[src/rtl/act_bitplane_serializer.sv]
// Bit-plane serializer: accepts M signed Pa-bit activations and presents them one
// bit-plane per cycle (LSB first) with accumulator write/shift/clear controls.
module act_bitplane_serializer #(
  parameter int M  = 16,
  parameter int Pa = 8
) (
  input  logic            clk,
  input  logic            rst,
  input  logic            en,
  input  logic            in_valid,
  output logic            in_ready,
  input  logic [M*Pa-1:0] in_act,
  output logic [M-1:0]    plane,
  output logic            plane_msb,
  output logic            w_en,
  output logic            s_en,
  output logic            cl_en,
  output logic            vec_done
);

  localparam int KW = (Pa > 1) ? $clog2(Pa) : 1;
  localparam logic [KW-1:0] KLAST = KW'(Pa - 1);

  typedef enum logic {IDLE, STREAM} state_t;

  state_t            state_q, state_d;
  logic [M*Pa-1:0]   act_q, act_d;
  logic [M*Pa-1:0]   hold_q, hold_d;
  logic              hold_full_q, hold_full_d;
  logic              done_q, done_d;
  logic [KW-1:0]     k_q, k_d;
  logic              busy;
  logic              last;
  logic              accept;

  assign busy     = (state_q == STREAM);
  assign last     = busy && (k_q == KLAST);
  assign in_ready = !hold_full_q;
  assign accept   = in_valid && in_ready && en;

  always_ff @(posedge clk) begin
    if (rst) begin
      state_q     <= IDLE;
      act_q       <= '0;
      hold_q      <= '0;
      hold_full_q <= 1'b0;
      done_q      <= 1'b0;
      k_q         <= '0;
    end else begin
      state_q     <= state_d;
      act_q       <= act_d;
      hold_q      <= hold_d;
      hold_full_q <= hold_full_d;
      done_q      <= done_d;
      k_q         <= k_d;
    end
  end

  // Everything holds while en is low, including a pending vec_done pulse.
  always_comb begin
    state_d     = state_q;
    act_d       = act_q;
    hold_d      = hold_q;
    hold_full_d = hold_full_q;
    done_d      = done_q;
    k_d         = k_q;
    if (en) begin
      done_d = last;
      case (state_q)
        IDLE: begin
          if (accept) begin
            act_d   = in_act;
            k_d     = '0;
            state_d = STREAM;
          end
        end
        STREAM: begin
          if (k_q == KLAST) begin
            k_d = '0;
            if (hold_full_q) begin
              act_d       = hold_q;
              hold_full_d = 1'b0;
            end else if (accept) begin
              act_d = in_act;
            end else begin
              state_d = IDLE;
            end
          end else begin
            // Shifting the whole register right puts bit k of element i at i*Pa.
            act_d = act_q >> 1;
            k_d   = k_q + KW'(1);
            if (accept) begin
              hold_d      = in_act;
              hold_full_d = 1'b1;
            end
          end
        end
        default: state_d = IDLE;
      endcase
    end
  end

  always_comb begin
    plane = '0;
    for (int i = 0; i < M; i++) begin
      plane[i] = busy && act_q[i*Pa];
    end
    plane_msb = last;
    w_en      = busy && en;
    cl_en     = busy && en && (k_q == '0);
    s_en      = busy && en && (k_q != '0);
    vec_done  = done_q && en;
  end

endmodule
[config.mk]
export PLATFORM = ihp-sg13g2
export DESIGN_NAME = act_bitplane_serializer
export DESIGN_NICKNAME = d
export VERILOG_FILES = /design/src/rtl/act_bitplane_serializer.sv
export SDC_FILE = /design/constraint.sdc
export NUM_CORES = 1
export LEC_CHECK = 0
export BUFFER_PORTS_ARGS = -buffer_cell sg13g2_buf_2
export CAP_MARGIN = 20
export CORE_AREA = 25 25 323 326
export CTS_BUF_LIST = sg13g2_buf_4
export DETAILED_ROUTE_END_ITERATION = 10
export DIE_AREA = 0 0 348 351
export PLACE_DENSITY = 0.55
export SETUP_SLACK_MARGIN = 0.1
export SYNTH_ARGS = -nofsm -noshare
export SYNTH_HDL_FRONTEND = slang
export SYNTH_SLANG_ARGS = --single-unit
[constraint.sdc]
create_clock -name clk -period 3.1 [get_ports clk]
set_clock_uncertainty 0.1 [all_clocks]
set_input_delay 0.62 -clock clk [delete_from_list [all_inputs] [get_ports clk]]
set_output_delay 0.62 -clock clk [all_outputs]
set_load 0.02 [all_outputs]
=== After elaboration in Yosys (flattened, before gate mapping) ===
Cells that the tools add are included.

* Muxes and demuxes: 13
* Add/sub/neg operators: 1
* Reductions and logical operators: 30
* Bitwise operators: 2
* Equality and inequality tests: 2

{| class="wikitable"
|+ Operators with widths
! operator !! count
|-
| 128-bit 2-to-1 mux || 3
|-
| 128-bit case mux with 2 select lines || 1
|-
| 1-bit logical AND || 23
|-
| 3-bit 2-to-1 mux || 2
|-
| 3-bit case mux with 2 select lines || 1
|-
| 1-bit 2-to-1 mux || 5
|-
| 4-bit AND reduction || 1
|-
| 3-bit by 1-bit adder with 3-bit output, second input constant || 1
|-
| 3-bit == test, second input constant || 1
|-
| 3-bit logical NOT || 1
|-
| 3-bit AND reduction || 1
|-
| 3-bit nonzero test || 1
|-
| 2-bit != test, second input constant || 1
|-
| 1-bit NOT || 2
|-
| 1-bit case mux with 2 select lines || 1
|-
| 2-bit AND reduction || 1
|-
| 2-bit nonzero test || 1
|-
| 1-bit logical NOT || 1
|}

* Output and inout port bits: 22
* Word-level logic and storage cells: 54
* Register bits: 262

=== Longest topological paths before layout ===
Gate-level depths: netlist of run 1.

* Depth in word-level cells: 7
* Depth in mapped cells: 9
* Gate-level depth less buffers: 5

=== Worst setup path before layout of run 1 ===
OpenSTA, ideal clock, no wires.

* Path kind: input to output
* From: in en
* To: out vec_done
* Required time: 2380 ps
* Setup slack: 1269 ps
* Cell stages on the path: 4
* Buffers on the path: 3
* Arrival: 1111 ps
* Path through: buf_8 > buf_2 > buf_1 > and2_1

* Word-level cells in the longest chain between the ends: 1

{| class="wikitable"
|+ RTL lines
! what !! line !! source
|-
| start, declared || 9 || <nowiki>input logic en,</nowiki>
|-
| 1-bit logical AND || 112 || <nowiki>vec_done = done_q && en;</nowiki>
|-
| end, declared || 18 || <nowiki>output logic vec_done</nowiki>
|}

Every way passes these cells.

=== Worst setup path after layout of run 1 ===
* From: reg state_q, in the netlist busy
* To: out plane[3]

* Word-level cells in the longest chain between the ends: 1

{| class="wikitable"
|+ RTL lines
! what !! line !! source
|-
| start, declared || 26 || <nowiki>state_t state_q, state_d;</nowiki>
|-
| start signal, assigned || 50 || <nowiki>state_q <= state_d;</nowiki>
|-
| 1-bit logical AND || 106 || <nowiki>plane[i] = busy && act_q[i*Pa];</nowiki>
|-
| end, declared || 13 || <nowiki>output logic [M-1:0] plane,</nowiki>
|}

Every way passes these cells.

==> impl_metrics.csv, run 1 <==
group,metric,value,unit
run_status,status,"completed",
critical_path,crit_path_end_kind,"output pin",
sta,finalSetupViolCount,0,
power_and_ir_drop,power_density,235,nW/um^2
synthesis,syn_avg_cell_area,16.2,sq um
route,dr.pass1.iters,4,
critical_path,endpoint,"plane[3]",
final_layout,final_util,33.9,%
critical_path,start_kind,"flop",
critical_path,path_common_cell,"buf_1",
power_and_ir_drop,leakage,3740,nW
place,dp_hpwl,46.9,mm
final_layout,synthToLayoutAreaGrowth,14.4,%
global_routing,grt_pass1_wl,91.4,mm
min_path,hold_class,"reg2reg",
global_routing,grt_max_degree,9,
floorplanning,rows,79,
synthesis,synth_top_area_share,48.8,%
synthesis,synth_top_cell_by_area,"dfrbpq_1",
power_and_ir_drop,ir_worst_vdd,3.71,mV
sta,report.final.slew_viol_count,0,
sta,worst_pin_slew,0.482,ns
critical_path,cp.buffers_inverters,4,
critical_path,cp.depth,5,
clock_network,cts_tree,"done",
route,routed_wl,59.9,mm
critical_path,rrSetupSlack,1.02,ns
clock_network,postCtsHoldBufs,0,
route,dr_total_vias,12157,
sta,final.min_clock_period,2.30,ns
clock_network,cts.sinks,262,
clock_network,numCtsBuffers,60,
route,ant_nets,0,
route,drt-wirelength-per-cell,27.4,microns
floorplanning,pin_count,154,
critical_path,path_cells,"inv_1 -> buf_1 -> buf_1 -> nor2_1 -> buf_2",
final_layout,nets,2288,
floorplanning,dieWidth,348,microns
clock_network,cts_buffer_depth,3,
critical_path,critPathRequiredTime,2.38,ns
final_layout,final_cell_mix,"388 x nor2_1, 262 x dfrbpq_1, 262 x tiehi",
critical_path,r2r_end,"hold_q[55]",
sta,drv_fanout,0,
place,gp_congestion,0.513,
clock_network,path_clk_slew,0.04,ns
floorplanning,dieArea,122000,sq um
clock_network,post-cts-setup-buffers,0,
synthesis,yosys_register_bits,262,
route,via_per_inst,5.55,
floorplanning,core,88700,sq um
final_layout,diodes,0,
critical_path,path_delay_family,"buffers and inverters",
critical_path,rr_worst_depth,9,
synthesis,ys_top_cells_by_area,"dfrbpq_1 49%, nor2_1 11%, mux2_1 8.8%, nand2_1 6.8%, a21oi_1 5.1%",
synthesis,ys_types,32,
critical_path,r2r_start,"busy",
global_routing,antenna_found_initial,0,
critical_path,crit_slowest_cell,"dfrbpq_1",
sta,tns,0,ns
clock_network,cts-root-buf,"buf_4",
floorplanning,nWellTaps,0,
place,dpl_cell_area,29000,sq um
global_routing,gr-total-overflow,0,
clock_network,clock_latency,0.44,ns
route,drt_iter0_markers,579,
critical_path,critPathArrivalTime,1.58,ns
critical_path,crit_start,"busy",
sta,timing.fmax,435,MHz
global_routing,track_usage,6.37,%
critical_path,crit_path_max_fanout,8,
critical_path,slowest_delay,0.26,ns
clock_network,cts-htree-levels,3,
flow_run,maxCapViolCount,0,
synthesis,yosysWarnings,1,
sta,finalHoldViolCount,0,
final_layout,drive_gt1_share,11.7,%
sta,finalCritPeriodShare,74.2,%
critical_path,crit_type,"reg2out",
clock_network,ctsResizeCount,0,
sta,rsz0062_at_grt,"no",
synthesis,syn-cell-area,26300,sq um
place,numPortBuffers,153,
floorplanning,die_y,351,microns
floorplanning,start_util,29.7,%
final_layout,fin_area,30100,sq um
final_layout,final_common_cell,"nor2_1",
synthesis,ys_seq_area_share,48.8,%
synthesis,synthCells,1625,
route,drcViolationCount,0,
global_routing,grt_pass1_vias,12978,
sta,relSlewSlack,80.8,%
## area by class of cell
class	instances	area, sq um
multi-input combinational	1203	11300
inverter	22	127
tie	262	1900
fill	5944	58600
sequential	262	12800
clock buffer	65	943
clock inverter	30	181
timing repair buffer	345	2810
## report_power, final
group          total (mW)  switching (mW)  internal, mW
clock network        1.72           0.911         0.803
registers            4.77          0.0582          4.71
logic               0.585           0.344         0.241
## layer usage
metal,GRT usage (%),share of wire (%),routed length (microns)
Metal5,0,0,0
Metal4,0.115,1.7,1040
Metal3,11.5,50,29800
Metal2,14.1,48,29100
## worst register-to-register path, stage by stage, from the launching register on
cell	delay, ns
dfrbpq_1	0.24
inv_1	0.15
buf_1	0.26
buf_1	0.23
or3_1	0.17
buf_1	0.15
buf_1	0.24
buf_1	0.24
nand2_1	0.09
a21oi_1	0.08
## per-stage QoR
step | setup WS, ns | hold slack (ns) | total power [mW] | cells
after floorplan | 1.27 | 0.178 | 5.24 | 1886
after global placement | 0.688 | 0.188 | 5.41 | 2094
after detailed placement | 0.633 | 0.193 | 5.42 | 2094
after CTS | 0.676 | 0.204 | 7.11 | 2189
after global routing | 0.570 | 0.176 | 7.35 | 2189
final | 0.801 | 0.202 | 7.07 | 2189
## Yosys cell counts
library cell	instances
a21o_1	1
nand2_2	11
or4_1	1
and3_1	1
a21oi_2	1
nand2_1	248
nand2b_1	2
nor2b_1	2
mux2_1	128
nor3_2	1
dfrbpq_1	262
buf_16	1
nor4_1	101
o21ai_1	130
buf_8	52
inv_4	1
and2_1	3
nor3_1	20
buf_1	40
nor4_2	10
nand3_1	3
buf_4	17
nand4_1	1
a22oi_1	2
a21oi_1	147
nand3b_1	1
or3_1	1
inv_1	20
nor2_1	388
buf_2	27
tiehi	1
inv_2	1
## flip-flops by register name (all words and copies together), names as in the netlist
signal and cells:
busy 1, hold_full_q 1, k_q 3, act_q 128, hold_q 128, done_q 1
## cells by family (layout without fill, tap and decap cells)
| family | count (synthesis) | after routing | share of synthesized area, % |
|---|---|---|---|
| AO/OA/AOI/OAI | 281 | 281 | 9.74 |
| buffers and inverters | 159 | 462 | 8.29 |
| flip-flops | 262 | 262 | 48.8 |
| multiplexers | 128 | 128 | 8.83 |
| other | 1 | 262 | 0.0276 |
| AND/OR/NAND/NOR | 794 | 794 | 24.3 |
## how the worst min path moves through the flow
stage                  endpoint   startpoint  cells after the start  slack, ns
global placement     hold_q[78]   hold_q[78]                      2       0.19
detailed placement   hold_q[78]   hold_q[78]                      2       0.19
CTS                  hold_q[78]   hold_q[78]                      2       0.20
finish               hold_q[21]   hold_q[21]                      2       0.20
floorplan           hold_q[100]  hold_q[100]                      2       0.18
global route          hold_q[4]    in_act[4]                      3       0.18
No activity file was read; power rests on OpenSTA's default activity.
==> run 2: changes to the inputs <==
- clock period: 3.1 -> 2.31 ns (I/O delays scaled with it)
==> run 2 against run 1 <==
Routed wire length is 2.3% higher. Largest power group unchanged. Largest cell class unchanged. Worst setup slack worse by 0.50 ns. Clock power grew 35%. Sequential power is 34% higher.
==> impl_metrics.csv, run 2 (same netlist as run 1, synthesis figures left out) <==
group,metric,value,unit
run_status,status,"completed",
power_and_ir_drop,power_density,314,nW/um^2
sta,tns,0,ns
clock_network,cts-root-buf,"buf_4",
route,via_per_inst,5.54,
clock_network,cts_tree,"done",
floorplanning,dieWidth,348,microns
route,ant_nets,0,
sta,timing.fmax,498,MHz
final_layout,stdcell_count,2219,
floorplanning,pin_count,154,
sta,drv_fanout,0,
final_layout,final_common_cell,"nor2_1",
critical_path,critPathRequiredTime,1.75,ns
sta,final.min_clock_period,2.01,ns
route,drcViolationCount,0,
floorplanning,die_y,351,microns
power_and_ir_drop,leakage,3720,nW
sta,worst_pin_slew,0.460,ns
floorplanning,rows,79,
final_layout,synthToLayoutAreaGrowth,15.2,%
global_routing,grt_pass1_wl,93.4,mm
route,drt-wirelength-per-cell,27.6,microns
sta,whs,0.0918,ns
final_layout,nets,2310,
final_layout,largest_registers,"act_q: 128 flops, hold_q: 128 flops, k_q: 3 flops",
clock_network,cts_buffer_depth,3,
clock_network,cts.sinks,262,
place,dp_hpwl,48.3,mm
sta,finalCritPeriodShare,86.9,%
sta,relSlewSlack,81.7,%
sta,rsz0062_at_grt,"no",
place,dpl.cell_count,2116,
min_path,hold_path_depth,2,
critical_path,crit_path_max_fanout,8,
place,gp_congestion,0.522,
global_routing,antenna_found_initial,0,
clock_network,postCtsHoldBufs,0,
clock_network,cts-htree-levels,3,
place,numPortBuffers,153,
critical_path,critPathArrivalTime,1.44,ns
critical_path,start_kind,"flop",
critical_path,r2r_start,"k_q[1]",
route,routed_wl,61.3,mm
floorplanning,core,88700,sq um
clock_network,clock_latency,0.45,ns
global_routing,grt_max_degree,9,
min_path,hold_class,"in2reg",
sta,report.final.slew_viol_count,0,
route,dr.pass1.iters,4,
flow_run,maxCapViolCount,0,
clock_network,ctsResizeCount,0,
global_routing,gr-total-overflow,0,
final_layout,diodes,0,
global_routing,track_usage,6.50,%
route,dr_total_vias,12293,
power_and_ir_drop,ir_worst_vdd,3.06,mV
critical_path,rrSetupSlack,0.51,ns
final_layout,drive_gt1_share,11.9,%
floorplanning,start_util,29.7,%
final_layout,final_cell_mix,"388 x nor2_1, 262 x dfrbpq_1, 262 x tiehi",
sta,finalSetupViolCount,0,
global_routing,grt_pass1_vias,13267,
critical_path,rr_worst_depth,6,
critical_path,crit_type,"reg2out",
floorplanning,nWellTaps,0,
critical_path,crit_path_end_kind,"output pin",
critical_path,r2r_end,"act_q[49]",
clock_network,path_clk_slew,0.05,ns
sta,finalHoldViolCount,0,
critical_path,crit_start,"busy",
route,drt_iter0_markers,367,
floorplanning,dieArea,122000,sq um
clock_network,numCtsBuffers,60,
power_and_ir_drop,p_total,9.53,mW
clock_network,post-cts-setup-buffers,0,
critical_path,endpoint,"plane[15]",
==> run 2: changes by cell type in the layout (fill, tap and decap cells not counted) <==
cell   before  now
buf_2     158  165
inv_4       3    2
buf_1     185  199
buf_8       1    2
inv_1      44   53
==> run 2: critical path, cell delays in order, from the launching register on <==
cell	delay, ns
dfrbpq_1	0.23
inv_1	0.24
buf_1	0.24
buf_1	0.16
nor2_1	0.06
buf_2	0.10
==> run 2: metal layers <==
metal,routed length [microns],track usage [%],vias to the layer above
Metal2,30200,14.3,5596
Metal4,505,0,0
Metal5,0,0,-
Metal1,-,-,6586
Metal3,30600,11.9,111
==> run 2: cell type report <==
class / count / area [sq um]
fill: 5982 / 58400
sequential: 262 / 12800
multi-input combinational: 1203 / 11300
timing repair buffer: 367 / 3000
tie: 262 / 1900
clock buffer: 65 / 943
clock inverter: 38 / 220
inverter: 22 / 127
==> run 2: worst min path at each step <==
| stage | from | endpoint | slack [ns] |
|---|---|---|---|
| after floorplan | hold_q[100] | hold_q[100] | 0.18 |
| after global placement | hold_q[86] | hold_q[86] | 0.19 |
| after detailed placement | hold_q[87] | hold_q[87] | 0.19 |
| after CTS | rst | hold_q[80] | 0.04 |
| after global routing | in_act[29] | hold_q[29] | 0.02 |
| final | rst | hold_q[80] | 0.09 |
==> run 2: per-stage QoR <==
step	util (%)	area [sq um]	worst slack [ns]
floorplan	-	28200	0.795
global placement	32.9	29200	0.103
detailed placement	32.9	29200	0.107
CTS	34.2	30300	0.253
global route	34.2	30300	0.121
finish	34.2	30300	0.304
==> run 2: where the power goes <==
| part | switching, mW | internal [mW] |
|---|---|---|
| Sequential | 0.0776 | 6.33 |
| Combinational | 0.471 | 0.329 |
| Clock | 1.24 | 1.08 |
==> run 3: changes to the inputs <==
--- a/config.mk
+++ b/config.mk
@@ -8,9 +8,9 @@
 export BUFFER_PORTS_ARGS = -buffer_cell sg13g2_buf_2
 export CAP_MARGIN = 20
-export CORE_AREA = 25 25 323 326
+export CORE_AREA = 25 25 301 304
 export CTS_BUF_LIST = sg13g2_buf_4
 export DETAILED_ROUTE_END_ITERATION = 10
-export DIE_AREA = 0 0 348 351
-export PLACE_DENSITY = 0.55
+export DIE_AREA = 0 0 326 329
+export PLACE_DENSITY = 0.61
 export SETUP_SLACK_MARGIN = 0.1
 export SYNTH_ARGS = -nofsm -noshare
--- a/constraint.sdc
+++ b/constraint.sdc
@@ -3,3 +3,3 @@
 set_input_delay 0.462 -clock clk [delete_from_list [all_inputs] [get_ports clk]]
 set_output_delay 0.462 -clock clk [all_outputs]
-set_load 0.02 [all_outputs]
+set_load 0.1 [all_outputs]
==> run 3 against run 2 <==
Sequential cell count unchanged. Total power barely moved. Via count grew 0.95%. Critical path type unchanged. Combinational power rose by 2.5%.
==> impl_metrics.csv, run 3 (same netlist as run 1, synthesis figures left out) <==
group,metric,value,unit
route,via_per_inst,5.61,
floorplanning,pin_count,154,
global_routing,antenna_found_initial,0,
power_and_ir_drop,p_total,9.53,mW
route,ant_nets,0,
clock_network,post-cts-setup-buffers,0,
critical_path,path_common_cell,"buf_2",
critical_path,crit_type,"reg2out",
floorplanning,die_y,329,microns
final_layout,largest_registers,"act_q: 128 flops, hold_q: 128 flops, k_q: 3 flops",
sta,finalCritPeriodShare,88.7,%
route,routed_wl,59.2,mm
route,dr_total_vias,12410,
route,wl_metal3,27.1,mm
sta,worst_pin_slew,0.292,ns
sta,finalSetupViolCount,0,
sta,report.final.slew_viol_count,0,
critical_path,crit_path_end_kind,"output pin",
place,gp_congestion,0.511,
route,drt_iter0_markers,578,
floorplanning,core,76000,sq um
route,dr.pass1.iters,4,
power_and_ir_drop,power_density,313,nW/um^2
critical_path,start_kind,"flop",
run_status,status,"completed",
sta,relSlewSlack,88.4,%
clock_network,cts.sinks,262,
final_layout,synthToLayoutAreaGrowth,15.8,%
place,dpl_cell_area,29300,sq um
sta,finalHoldViolCount,0,
clock_network,cts_tree,"done",
floorplanning,dieWidth,326,microns
min_path,hold_class,"in2reg",
sta,final.min_clock_period,2.05,ns
final_layout,nets,2309,
route,wl_metal2,31.2,mm
flow_run,maxCapViolCount,0,
critical_path,crit_slowest_cell,"dfrbpq_1",
sta,drv_fanout,0,
route,drt-wirelength-per-cell,26.8,microns
critical_path,path_cells,"inv_1 -> buf_2 -> nor2_1 -> buf_2",
clock_network,cts_buffer_depth,3,
critical_path,slowest_delay,0.25,ns
floorplanning,rows,73,
critical_path,crit_path_max_fanout,8,
final_layout,diodes,0,
critical_path,critPathArrivalTime,1.49,ns
place,dpl.cell_count,2117,
clock_network,cts-htree-levels,3,
clock_network,postCtsHoldBufs,0,
floorplanning,nWellTaps,0,
final_layout,final_cell_mix,"387 x nor2_1, 262 x dfrbpq_1, 262 x tiehi",
clock_network,clock_latency,0.44,ns
final_layout,nFillCells,4832,
global_routing,gr-total-overflow,0,
global_routing,grt_pass1_vias,13032,
route,wl_metal4,843,microns
final_layout,final_common_cell,"nor2_1",
clock_network,cts-root-buf,"buf_4",
sta,whs,0.101,ns
place,numPortBuffers,153,
sta,timing.fmax,488,MHz
power_and_ir_drop,ir_worst_vdd,6.96,mV
final_layout,fin_area,30500,sq um
power_and_ir_drop,leakage,2950,nW
global_routing,grt_max_degree,9,
global_routing,track_usage,7.12,%
global_routing,grt_pass1_wl,90.7,mm
sta,tns,0,ns
final_layout,stdcell_count,2212,
final_layout,drive_gt1_share,12.5,%
sta,rsz0062_at_grt,"yes",
clock_network,path_clk_slew,0.05,ns
floorplanning,start_util,34.6,%
route,drcViolationCount,0,
critical_path,critPathRequiredTime,1.75,ns
place,dp_hpwl,46.5,mm
floorplanning,dieArea,107000,sq um
clock_network,numCtsBuffers,58,
==> run 3: changes by cell type in the layout (fill, tap and decap cells not counted), sizes merged <==
cell | previous run | this run
inv | 60 | 52
buf | 432 | 433
==> run 3: repair_timing <==
| item | in CTS | in global routing |
|---|---|---|
| endpoints found under the hold margin | 0 | 0 |
| gates resized for setup | 0 | 2 |
| setup endpoints to repair | 0 | 1 |
==> run 3: final timing paths <==
kind	startpoint	end	slack, ns	depth (start not counted)
hold reg to reg	hold_q[57]	hold_q[57]	0.20	2
hold / removal	in_act[85]	hold_q[85]	0.10	3
setup / recovery	busy	plane[7]	0.26	4
setup reg to reg	busy	hold_q[94]	0.38	7
==> run 3: final cells by class <==
cell class | count | area [sq um] | share of cell area [%]
Clock buffer | 65 | 943 | 3.10
Timing Repair Buffer | 368 | 3180 | 10.4
Tie cell | 262 | 1900 | 6.24
Clock inverter | 30 | 191 | 0.625
Multi-Input combinational cell | 1203 | 11300 | 37.1
Inverter | 22 | 127 | 0.417
Sequential cell | 262 | 12800 | 42.1
==> run 3: worst max-delay path, delay by kind of cell, from the launching register on <==
kind	cells	cell delay [ns]
buf+inv	3	0.65
flops	1	0.25
simple gates	1	0.15
==> run 3: power breakdown <==
group	switching, mW	internal, mW
Combinational	0.485	0.336
Sequential	0.0788	6.33
Clock	1.22	1.08
==> run 3: per-stage QoR <==
stage | setup WS, ns | utilization (%)
5_1_grt | 0.0969 | 40.1
3_3_place_gp | 0.371 | 38.6
4_1_cts | 0.123 | 40.1
6_report | 0.262 | 40.1
3_5_place_dp | 0.289 | 38.6
2_1_floorplan | 0.502 | -
==> run 3: layer usage <==
metal | global-route usage, % | vias up | share of wire, %
Metal1 | - | 6561 | -
Metal2 | 17.3 | 5687 | 53
Metal3 | 11.8 | 162 | 46
Metal4 | 0.0159 | 0 | 1.4
Metal5 | 0 | - | 0
